<file path="src/rtl/hazard_ctrl_pkg.sv">
// Shared pipeline definitions for the hazard/stall controller.
// Register-index width, x0 index, flush counter width and hazard FSM states.
package hazard_ctrl_pkg;
  localparam int REG_W  = 5;
  localparam int X0     = 0;
  localparam int FCNT_W = 4;

  typedef enum logic {
    RUN   = 1'b0,
    FLUSH = 1'b1
  } hz_state_e;
endpackage

</file>
<file path="src/rtl/sat_counter.sv">
// Saturating up-counter with synchronous clear; holds at all-ones instead of wrapping.
module sat_counter #(
  parameter int CNT_W = 32
) (
  input  logic             clk,
  input  logic             clear_i,
  input  logic             inc_i,
  output logic [CNT_W-1:0] cnt_o
);
  logic [CNT_W-1:0] cnt_q, cnt_d;

  always_comb begin
    cnt_d = cnt_q;
    if (clear_i)
      cnt_d = '0;
    else if (inc_i && (cnt_q != '1))
      cnt_d = cnt_q + CNT_W'(1);
  end

  always_ff @(posedge clk) begin
    cnt_q <= cnt_d;
  end

  assign cnt_o = cnt_q;
endmodule

</file>
<file path="src/rtl/hazard_ctrl.sv">
// Stall/flush control for the 5-stage pipeline: load-use bubbles, taken-branch
// squashes with extra fetch-flush cycles, data-memory freezes and perf counters.
module hazard_ctrl #(
  parameter int REG_W       = hazard_ctrl_pkg::REG_W,
  parameter int FLUSH_EXTRA = 1,
  parameter int MEM_TIMEOUT = 255,
  parameter int CNT_W       = 32
) (
  input  logic             clk,
  input  logic             rst,
  input  logic [REG_W-1:0] id_rs1,
  input  logic [REG_W-1:0] id_rs2,
  input  logic             id_use_rs1,
  input  logic             id_use_rs2,
  input  logic [REG_W-1:0] ex_rd,
  input  logic             ex_memRead,
  input  logic             ex_regWrite,
  input  logic             ex_branch_taken,
  input  logic             dmem_req,
  input  logic             dmem_ready,
  output logic             pc_write,
  output logic             ifid_write,
  output logic             ifid_flush,
  output logic             idex_write,
  output logic             idex_flush,
  output logic             exmem_write,
  output logic             memwb_flush,
  output logic [CNT_W-1:0] stall_cnt,
  output logic [CNT_W-1:0] flush_cnt,
  output logic             mem_timeout
);
  import hazard_ctrl_pkg::*;

  localparam int                WAIT_W    = $clog2(MEM_TIMEOUT + 1);
  localparam logic [WAIT_W-1:0] WAIT_LAST = WAIT_W'(MEM_TIMEOUT - 1);

  hz_state_e          state_q, state_d;
  logic [FCNT_W-1:0]  fcnt_q, fcnt_d;
  logic [WAIT_W-1:0]  wait_q, wait_d;
  logic               timeout_q, timeout_d;
  logic               load_use, mem_busy, flush_inc, stall_inc;

  assign load_use = ex_memRead && ex_regWrite && (ex_rd != REG_W'(X0)) &&
                    ((id_use_rs1 && (id_rs1 == ex_rd)) ||
                     (id_use_rs2 && (id_rs2 == ex_rd)));
  assign mem_busy = dmem_req && !dmem_ready;

  always_comb begin
    pc_write    = 1'b1;
    ifid_write  = 1'b1;
    idex_write  = 1'b1;
    exmem_write = 1'b1;
    ifid_flush  = 1'b0;
    idex_flush  = 1'b0;
    memwb_flush = 1'b0;
    flush_inc   = 1'b0;
    state_d     = state_q;
    fcnt_d      = fcnt_q;

    if (rst) begin
      pc_write    = 1'b0;
      ifid_write  = 1'b0;
      idex_write  = 1'b0;
      exmem_write = 1'b0;
      ifid_flush  = 1'b1;
      idex_flush  = 1'b1;
      memwb_flush = 1'b1;
      state_d     = RUN;
      fcnt_d      = '0;
    end else begin
      unique case (state_q)
        RUN: begin
          // A frozen cycle defers branch/load-use: EX is held and re-evaluated later.
          if (!mem_busy) begin
            if (ex_branch_taken) begin
              ifid_flush = 1'b1;
              idex_flush = 1'b1;
              flush_inc  = 1'b1;
              if (FLUSH_EXTRA > 0) begin
                state_d = FLUSH;
                fcnt_d  = FCNT_W'(FLUSH_EXTRA);
              end
            end else if (load_use) begin
              pc_write   = 1'b0;
              ifid_write = 1'b0;
              idex_flush = 1'b1;
            end
          end
        end
        FLUSH: begin
          ifid_flush = 1'b1;
          idex_flush = 1'b1;
          if (!mem_busy) begin
            fcnt_d = fcnt_q - FCNT_W'(1);
            if (fcnt_q <= FCNT_W'(1)) begin
              state_d = RUN;
              fcnt_d  = '0;
            end
          end
        end
        default: begin
          state_d = RUN;
          fcnt_d  = '0;
        end
      endcase

      if (mem_busy) begin
        pc_write    = 1'b0;
        ifid_write  = 1'b0;
        idex_write  = 1'b0;
        exmem_write = 1'b0;
        memwb_flush = 1'b1;
      end
    end
  end

  always_comb begin
    wait_d    = '0;
    timeout_d = timeout_q;
    if (rst) begin
      timeout_d = 1'b0;
    end else if (mem_busy) begin
      wait_d = (wait_q == WAIT_LAST) ? wait_q : wait_q + WAIT_W'(1);
      if (wait_q == WAIT_LAST)
        timeout_d = 1'b1;
    end
  end

  always_ff @(posedge clk) begin
    if (rst) begin
      state_q   <= RUN;
      fcnt_q    <= '0;
      wait_q    <= '0;
      timeout_q <= 1'b0;
    end else begin
      state_q   <= state_d;
      fcnt_q    <= fcnt_d;
      wait_q    <= wait_d;
      timeout_q <= timeout_d;
    end
  end

  assign stall_inc   = !rst && !pc_write;
  assign mem_timeout = timeout_q;

  sat_counter #(.CNT_W(CNT_W)) u_stall_cnt (
    .clk     (clk),
    .clear_i (rst),
    .inc_i   (stall_inc),
    .cnt_o   (stall_cnt)
  );

  sat_counter #(.CNT_W(CNT_W)) u_flush_cnt (
    .clk     (clk),
    .clear_i (rst),
    .inc_i   (flush_inc),
    .cnt_o   (flush_cnt)
  );
endmodule

</file>
<file path="config.mk">
export PLATFORM = ihp-sg13g2
export DESIGN_NAME = hazard_ctrl
export DESIGN_NICKNAME = d
export VERILOG_FILES = /design/src/rtl/hazard_ctrl_pkg.sv /design/src/rtl/sat_counter.sv /design/src/rtl/hazard_ctrl.sv
export SDC_FILE = /design/constraint.sdc
export NUM_CORES = 1
export LEC_CHECK = 0
export ABC_AREA = 0
export BUFFER_PORTS_ARGS = -buffer_cell sg13g2_buf_2
export CORE_ASPECT_RATIO = 0.75
export CORE_MARGIN = 35
export CORE_UTILIZATION = 51
export DETAILED_ROUTE_END_ITERATION = 16
export PLACE_DENSITY = 0.89
export SETUP_SLACK_MARGIN = 0.15
export SLEW_MARGIN = 5
export SYNTH_ARGS = -nofsm -noshare
export SYNTH_HDL_FRONTEND = slang
export SYNTH_SLANG_ARGS = --single-unit
</file>
<file path="constraint.sdc">
create_clock -name clk -period 1.6 [get_ports clk]
set_input_delay 0.32 -clock clk [delete_from_list [all_inputs] [get_ports clk]]
set_output_delay 0.32 -clock clk [all_outputs]
set_load 0.01 [all_outputs]
</file>
==> results of run 1 <==
how the worst min path moves through the flow:
stage,end,cells past startpoint,slack [ns],from
finish,fcnt_q[3],2,0.28,fcnt_q[3]
global route,fcnt_q[3],2,0.29,fcnt_q[3]
CTS,fcnt_q[3],2,0.28,fcnt_q[3]
detailed placement,fcnt_q[3],2,0.27,fcnt_q[3]
global placement,fcnt_q[3],2,0.27,fcnt_q[3]
floorplan,fcnt_q[3],2,0.25,fcnt_q[3]
worst register-to-register path, stage by stage, from the launching register on:
cell and delay [ns]:
dfrbpq_2 0.21, nand4_1 0.18, nor4_2 0.12, buf_2 0.13, nand4_1 0.12, buf_2 0.14, nor3_2 0.15, buf_1 0.11
a22oi_1 0.07, and2_1 0.09
registers in the layout (all words and copies together), names as in the netlist:
name / count
mem_timeout: 1
fcnt_q: 4
u_stall_cnt.cnt_o: 32
state_q: 1
wait_q: 8
u_flush_cnt.cnt_o: 32
placed cells by master (no fill, tap or decap), types with 4 or more instances in the layout:
cell type  instances
mux2_1            16
nand4_1           24
nor2b_1           17
nor4_2            12
nor2_1            67
inv_1             30
and2_1             8
buf_16            18
buf_8              8
nor3_2             7
a22oi_1            5
or3_1             10
a21o_1             4
xnor2_1           29
or2_1              6
nand2_1           25
buf_1             72
o21ai_1           21
nor3_1            20
nand3_1           16
a21oi_1           18
xor2_1            17
tiehi             78
buf_2            105
and3_1             5
dfrbpq_1          49
nor4_1            11
dfrbpq_2          29
and4_1            11
report_power, final:
| group | switching, mW | internal [mW] | total [mW] |
|---|---|---|---|
| combinational | 0.132 | 0.0916 | 0.224 |
| clock | 0.641 | 1.50 | 2.14 |
| sequential | 0.00742 | 2.66 | 2.67 |
kinds of logic after synthesis:
family	after synthesis	share of synthesized area (%)
AOI/OAI and AO/OA	51	6.00
xor gates and xnor gates	46	8.16
buffers and inverters	60	5.83
DFF	78	46.7
muxes	16	3.55
other	1	0.0887
and+or+nand+nor	255	29.7
what timing repair did:
item / 4_1_cts / 5_1_grt
gates resized for setup: 28 / 46
setup buffers: 7 / 41
endpoints found under the setup margin: 38 / 56
gates cloned: 0 / 0
pin swaps: 13 / 21
per-layer routing:
metal	global-route usage (%)	vias up	routed length [µm]
Metal5	0	-	0
Metal4	0.0796	0	911
Metal3	9.72	161	8190
Metal1	-	2245	-
Metal2	17.2	1983	10800
area by class of cell:
class | instances | area (µm²) | area share, %
Inverter | 29 | 160 | 1.43
Clock inverter | 2 | 10.9 | 0.0975
Multi-Input combinational cell | 368 | 4040 | 36.1
Sequential cell | 78 | 3870 | 34.7
Clock buffer | 17 | 749 | 6.71
Timing Repair Buffer | 189 | 1770 | 15.9
Tie cell | 78 | 566 | 5.07
stage by stage:
stage | utilization [%] | power (mW) | area (µm²) | hold WS (ns) | TNS (ns)
detailed placement | 62.6 | 2.87 | 9670 | 0.270 | -0.623
global placement | 62.6 | 2.86 | 9670 | 0.266 | 0
finish | 72.3 | 5.03 | 11200 | 0.276 | 0
floorplan | - | 2.81 | 8790 | 0.254 | 0
CTS | 69.3 | 5.03 | 10700 | 0.277 | 0
global route | 72.3 | 5.15 | 11200 | 0.287 | -0.0152
==> impl_metrics.py, run 1 <==
metrics = {
    "place": {
        "pre_cts_ws_ns": -0.0859,
        "io_buffers": 95,
        "globalplace.congestion": 0.573,
        "dp.cells": 694,
        "hpwl_mm": 14.9,
    },
    "timing": {
        "max-slew-margin-rel_pct": 87.2,
        "drv_slew": 0,
        "finalClockSkew_ns": 0.0113,
        "clock.fmax_ghz": 0.651,
        "period_minus_slack_ns": 1.54,
        "hold_viol_final": 0,
        "setup_viol": 0,
        "worstMarginPinSlew_ns": 0.321,
        "drv_fanout": 1,
        "min_period_over_period_pct": 96.0,
        "setup_ws_ns": 0.0646,
        "rsz0062_at_grt": "yes",
    },
    "setup_path": {
        "crit_path_end": "idex_flush",
        "path_cells": "buf_16 -> xor2_1 -> nor4_2 -> buf_1 -> a22oi_1 -> nand2b_2 -> nor2_1 -> or2_1 -> buf_2",
        "crit_required_ns": 1.28,
        "startpoint": "id_rs2[3]",
        "crit_slowest_cell": "nor4_2",
        "path_class": "input port to output pin",
        "arrival_ns": 1.22,
        "cp-end-kind": "output pin",
        "path_buf_inv": 3,
        "cp_num_cells": 9,
        "crit_fanout": 2,
        "rrSetupSlack_ns": 0.17,
        "rr_worst_depth": 9,
        "slowest_delay_ns": 0.16,
        "crit_family": "simple AND/OR/NAND/NOR gates",
        "rr_endpoint": "u_flush_cnt.cnt_o[29]",
        "worstReg2RegStart": "u_flush_cnt.cnt_o[3]",
        "start_kind": "input port",
    },
    "detailed_routing": {
        "first_pass_iters": 5,
        "ant_nets": 0,
        "drt-wirelength-per-cell_um": 26.1,
        "routed_via_density": 5.77,
        "drt-total-wl_mm": 19.9,
        "drc": 0,
        "drt_iter0_drc": 316,
        "vias": 4389,
    },
    "global_route": {
        "grt_overflow": 0,
        "grt_usage_pct": 6.52,
        "grt_pass1_vias": 4204,
        "grt_pass1_wl_mm": 29.1,
        "antenna_found_initial": 0,
        "grt_max_degree": 17,
    },
    "final_layout": {
        "antenna_cells": 0,
        "final-instance-count-excl-fill": 761,
        "syn_to_final_growth_pct": 36.4,
        "nets": 785,
        "drive_gt1_share_pct": 25.8,
        "n_fill_cell": 663,
    },
    "synth": {
        "synth.most_common_cell": "dfrbpq_1",
        "avgSynthCellArea_um2": 16.1,
        "syn_inst": 507,
        "ys.flop_type": "dfrbpq_1",
        "ys_types": 34,
        "synth_common_cells": "78 x dfrbpq_1, 69 x nor2_1, 29 x inv_1, 29 x xnor2_1, 25 x nand2_1",
        "synth_warnings": 1,
        "ys_seq_area_share_pct": 46.7,
        "yosysTopAreaCell": "dfrbpq_1",
        "synth_top_area_share_pct": 46.7,
        "synthTopCellsByArea": "dfrbpq_1 47%, nor2_1 6.1%, xnor2_1 5.1%, mux2_1 3.5%, nand4_1 3.2%",
        "syn-cell-area_mm2": 0.00819,
        "yosys_register_bits": 78,
    },
    "run_status": {
        "status": "finished with violations",
        "violations": "max-fanout violations",
    },
    "die": {
        "initial_utilization_pct": 53.0,
        "core_mm2": 0.0154,
        "rows": 28,
        "die_x_um": 216,
        "fp.dieH_um": 180,
        "tap_cells": 0,
        "ios": 96,
        "die_area_mm2": 0.0389,
    },
    "clock_tree": {
        "clk_pin_slew_ns": 0.03,
        "numClockSinks": 78,
        "cts_buffers": 17,
        "postCtsHoldBufs": 0,
        "cts_tree": "built",
        "cts_root_buf": "buf_8",
        "clk_latency_ns": 0.30,
        "cts_buffer_depth": 2,
        "htreeDepth": 4,
    },
    "power_and_ir_drop": {
        "p_leak_nw": 349,
        "power.density_mw_per_mm2": 450,
        "ir_worst_vdd_mv": 6.97,
    },
    "min_path": {
        "hp-class": "flip-flop to flip-flop",
    },
    "flow_run": {
        "max-cap-violations": 0,
    },
}
Power figures use the tool's default switching activity.
==> inputs of run 2 (changes only) <==
CORE_ASPECT_RATIO = 0.7   (was 0.75)
==> run 2 against run 1 <==
The flow still finishes with violations (max-fanout violations). Largest power group unchanged. Sequential cell count did not move. Design area rose by 2.1%. Via count rose by 0.52%. Global-route usage barely moved. Core utilization rose by 1.6 points. Routed wire length rose by 4.0%. Maximum frequency fell by 2.1%. Count of clock-buffer cells in the layout did not move. Highest routed layer unchanged.
==> impl_metrics.py, run 2 (synthesis results as in run 1) <==
metrics = {
    "clock_tree": {
        "htreeDepth": 4,
        "clk_latency_ns": 0.30,
        "cts_buffer_depth": 2,
        "postCtsHoldBufs": 0,
        "numClockSinks": 78,
        "cts_root_buf": "buf_8",
        "clk_pin_slew_ns": 0.03,
        "cts_tree": "built",
        "cts_buffers": 17,
    },
    "power_and_ir_drop": {
        "power.density_mw_per_mm2": 443,
        "ir_worst_vdd_mv": 7.13,
        "p_leak_nw": 333,
    },
    "timing": {
        "hold_viol_final": 0,
        "timing.hold.ws_ns": 0.231,
        "setup_ws_ns": 0.0322,
        "setup_viol": 0,
        "drv_fanout": 1,
        "max-slew-margin-rel_pct": 90.4,
        "worstMarginPinSlew_ns": 0.241,
        "min_period_over_period_pct": 98.0,
        "clock.fmax_ghz": 0.638,
        "drv_slew": 0,
        "finalClockSkew_ns": 0.00996,
        "period_minus_slack_ns": 1.57,
        "rsz0062_at_grt": "yes",
    },
    "detailed_routing": {
        "wl_metal4_mm": 1.02,
        "routed_via_density": 5.76,
        "ant_nets": 0,
        "drt_iter0_drc": 386,
        "first_pass_iters": 4,
        "drc": 0,
        "metal3_wirelength_mm": 8.34,
        "vias": 4412,
        "drt-total-wl_mm": 20.7,
        "drt-wirelength-per-cell_um": 27.0,
        "wl_metal2_mm": 11.3,
    },
    "flow_run": {
        "max-cap-violations": 0,
    },
    "setup_path": {
        "crit_required_ns": 1.28,
        "rrSetupSlack_ns": 0.06,
        "crit_fanout": 2,
        "path_cells": "buf_16 -> xor2_1 -> nor4_2 -> buf_1 -> a22oi_1 -> nand2b_2 -> nor3_2 -> nor2_2 -> buf_2",
        "cp-end-kind": "output pin",
        "slowest_delay_ns": 0.18,
        "start_kind": "input port",
        "crit_slowest_cell": "nor4_2",
        "path_class": "input port to output pin",
        "arrival_ns": 1.25,
    },
    "global_route": {
        "grt_pass1_vias": 4191,
        "grt_overflow": 0,
        "grt_pass1_wl_mm": 29.0,
        "antenna_found_initial": 0,
        "grt_usage_pct": 6.47,
        "grt_max_degree": 17,
    },
    "die": {
        "core_mm2": 0.0154,
        "initial_utilization_pct": 53.1,
        "die_area_mm2": 0.0390,
        "fp.dieH_um": 176,
        "rows": 27,
        "tap_cells": 0,
        "ios": 96,
        "die_x_um": 221,
    },
    "run_status": {
        "violations": "max-fanout violations",
        "status": "finished with violations",
    },
    "final_layout": {
        "syn_to_final_growth_pct": 39.3,
        "drive_gt1_share_pct": 26.5,
        "multi_input_area_mm2": 0.00405,
        "layout_commonest_cell": "buf_2",
        "final_cell_mix": "104 x buf_2, 78 x tiehi, 69 x buf_1",
        "regArea_mm2": 0.00386,
        "nets": 790,
        "antenna_cells": 0,
        "n_fill_cell": 675,
    },
    "place": {
        "pre_cts_ws_ns": -0.0455,
        "io_buffers": 95,
        "hpwl_mm": 15.3,
        "globalplace.congestion": 0.565,
    },
    "min_path": {
        "hp-class": "input port to flip-flop",
    },
}
## run 2: cell count changes in the layout (fill, tap and decap cells not counted), moves of 3 or more
cell	previous run	this run
buf_1	72	69
dfrbpq_2	29	23
dfrbpq_1	49	55
buf_8	8	15
nor3_2	7	12
nor3_1	20	15
## run 2: what timing repair did
item,CTS,global route
setup endpoints to repair,52,58
resized for setup,23,66
setup buffers,9,37
pin swaps,12,42
## run 2: area by class of cell
cell class                      count  share of cell area, %
Clock buffer                       17                   6.57
Timing Repair Buffer              194                   17.5
Tie cell                           78                   4.96
Inverter                           29                   1.40
Multi-Input combinational cell    368                   35.6
Clock inverter                      2                 0.0955
Sequential cell                    78                   33.9
## run 2: critical path: cells and delay by family
| family | cells | cell delay (ns) |
|---|---|---|
| simple gates | 4 | 0.50 |
| buf+inv | 3 | 0.26 |
| xor+xnor | 1 | 0.11 |
| compound gates | 1 | 0.07 |
## run 2: final timing paths
check                                             end  depth (start not counted)                  start
worst max-delay path                         pc_write                          9               ex_rd[1]
worst min-delay path            u_flush_cnt.cnt_o[25]                          2                    rst
worst max register to register  u_stall_cnt.cnt_o[15]                          8  u_stall_cnt.cnt_o[19]
worst min register to register              fcnt_q[3]                          2              fcnt_q[3]
## run 2: through the flow
stage	power [mW]	cells	TNS (ns)	utilization, %	cell area (µm²)
after floorplan	2.81	584	0	-	8790
after global placement	2.87	701	0	63.1	9730
after detailed placement	2.87	701	-0.233	63.1	9730
after CTS	5.02	729	0	69.4	10700
after global routing	5.17	766	-0.0918	73.9	11400
final	5.05	766	0	73.9	11400
## run 2: where the power goes
part	internal, mW	switching, mW	total [mW]
combinational	0.110	0.137	0.246
clock	1.50	0.639	2.14
sequential	2.66	0.00837	2.67
## run 2: metal layers
layer	track usage [%]	part of all wire, %
Metal2	16.9	55
Metal3	9.74	40
Metal4	0	4.9
Metal5	0	0
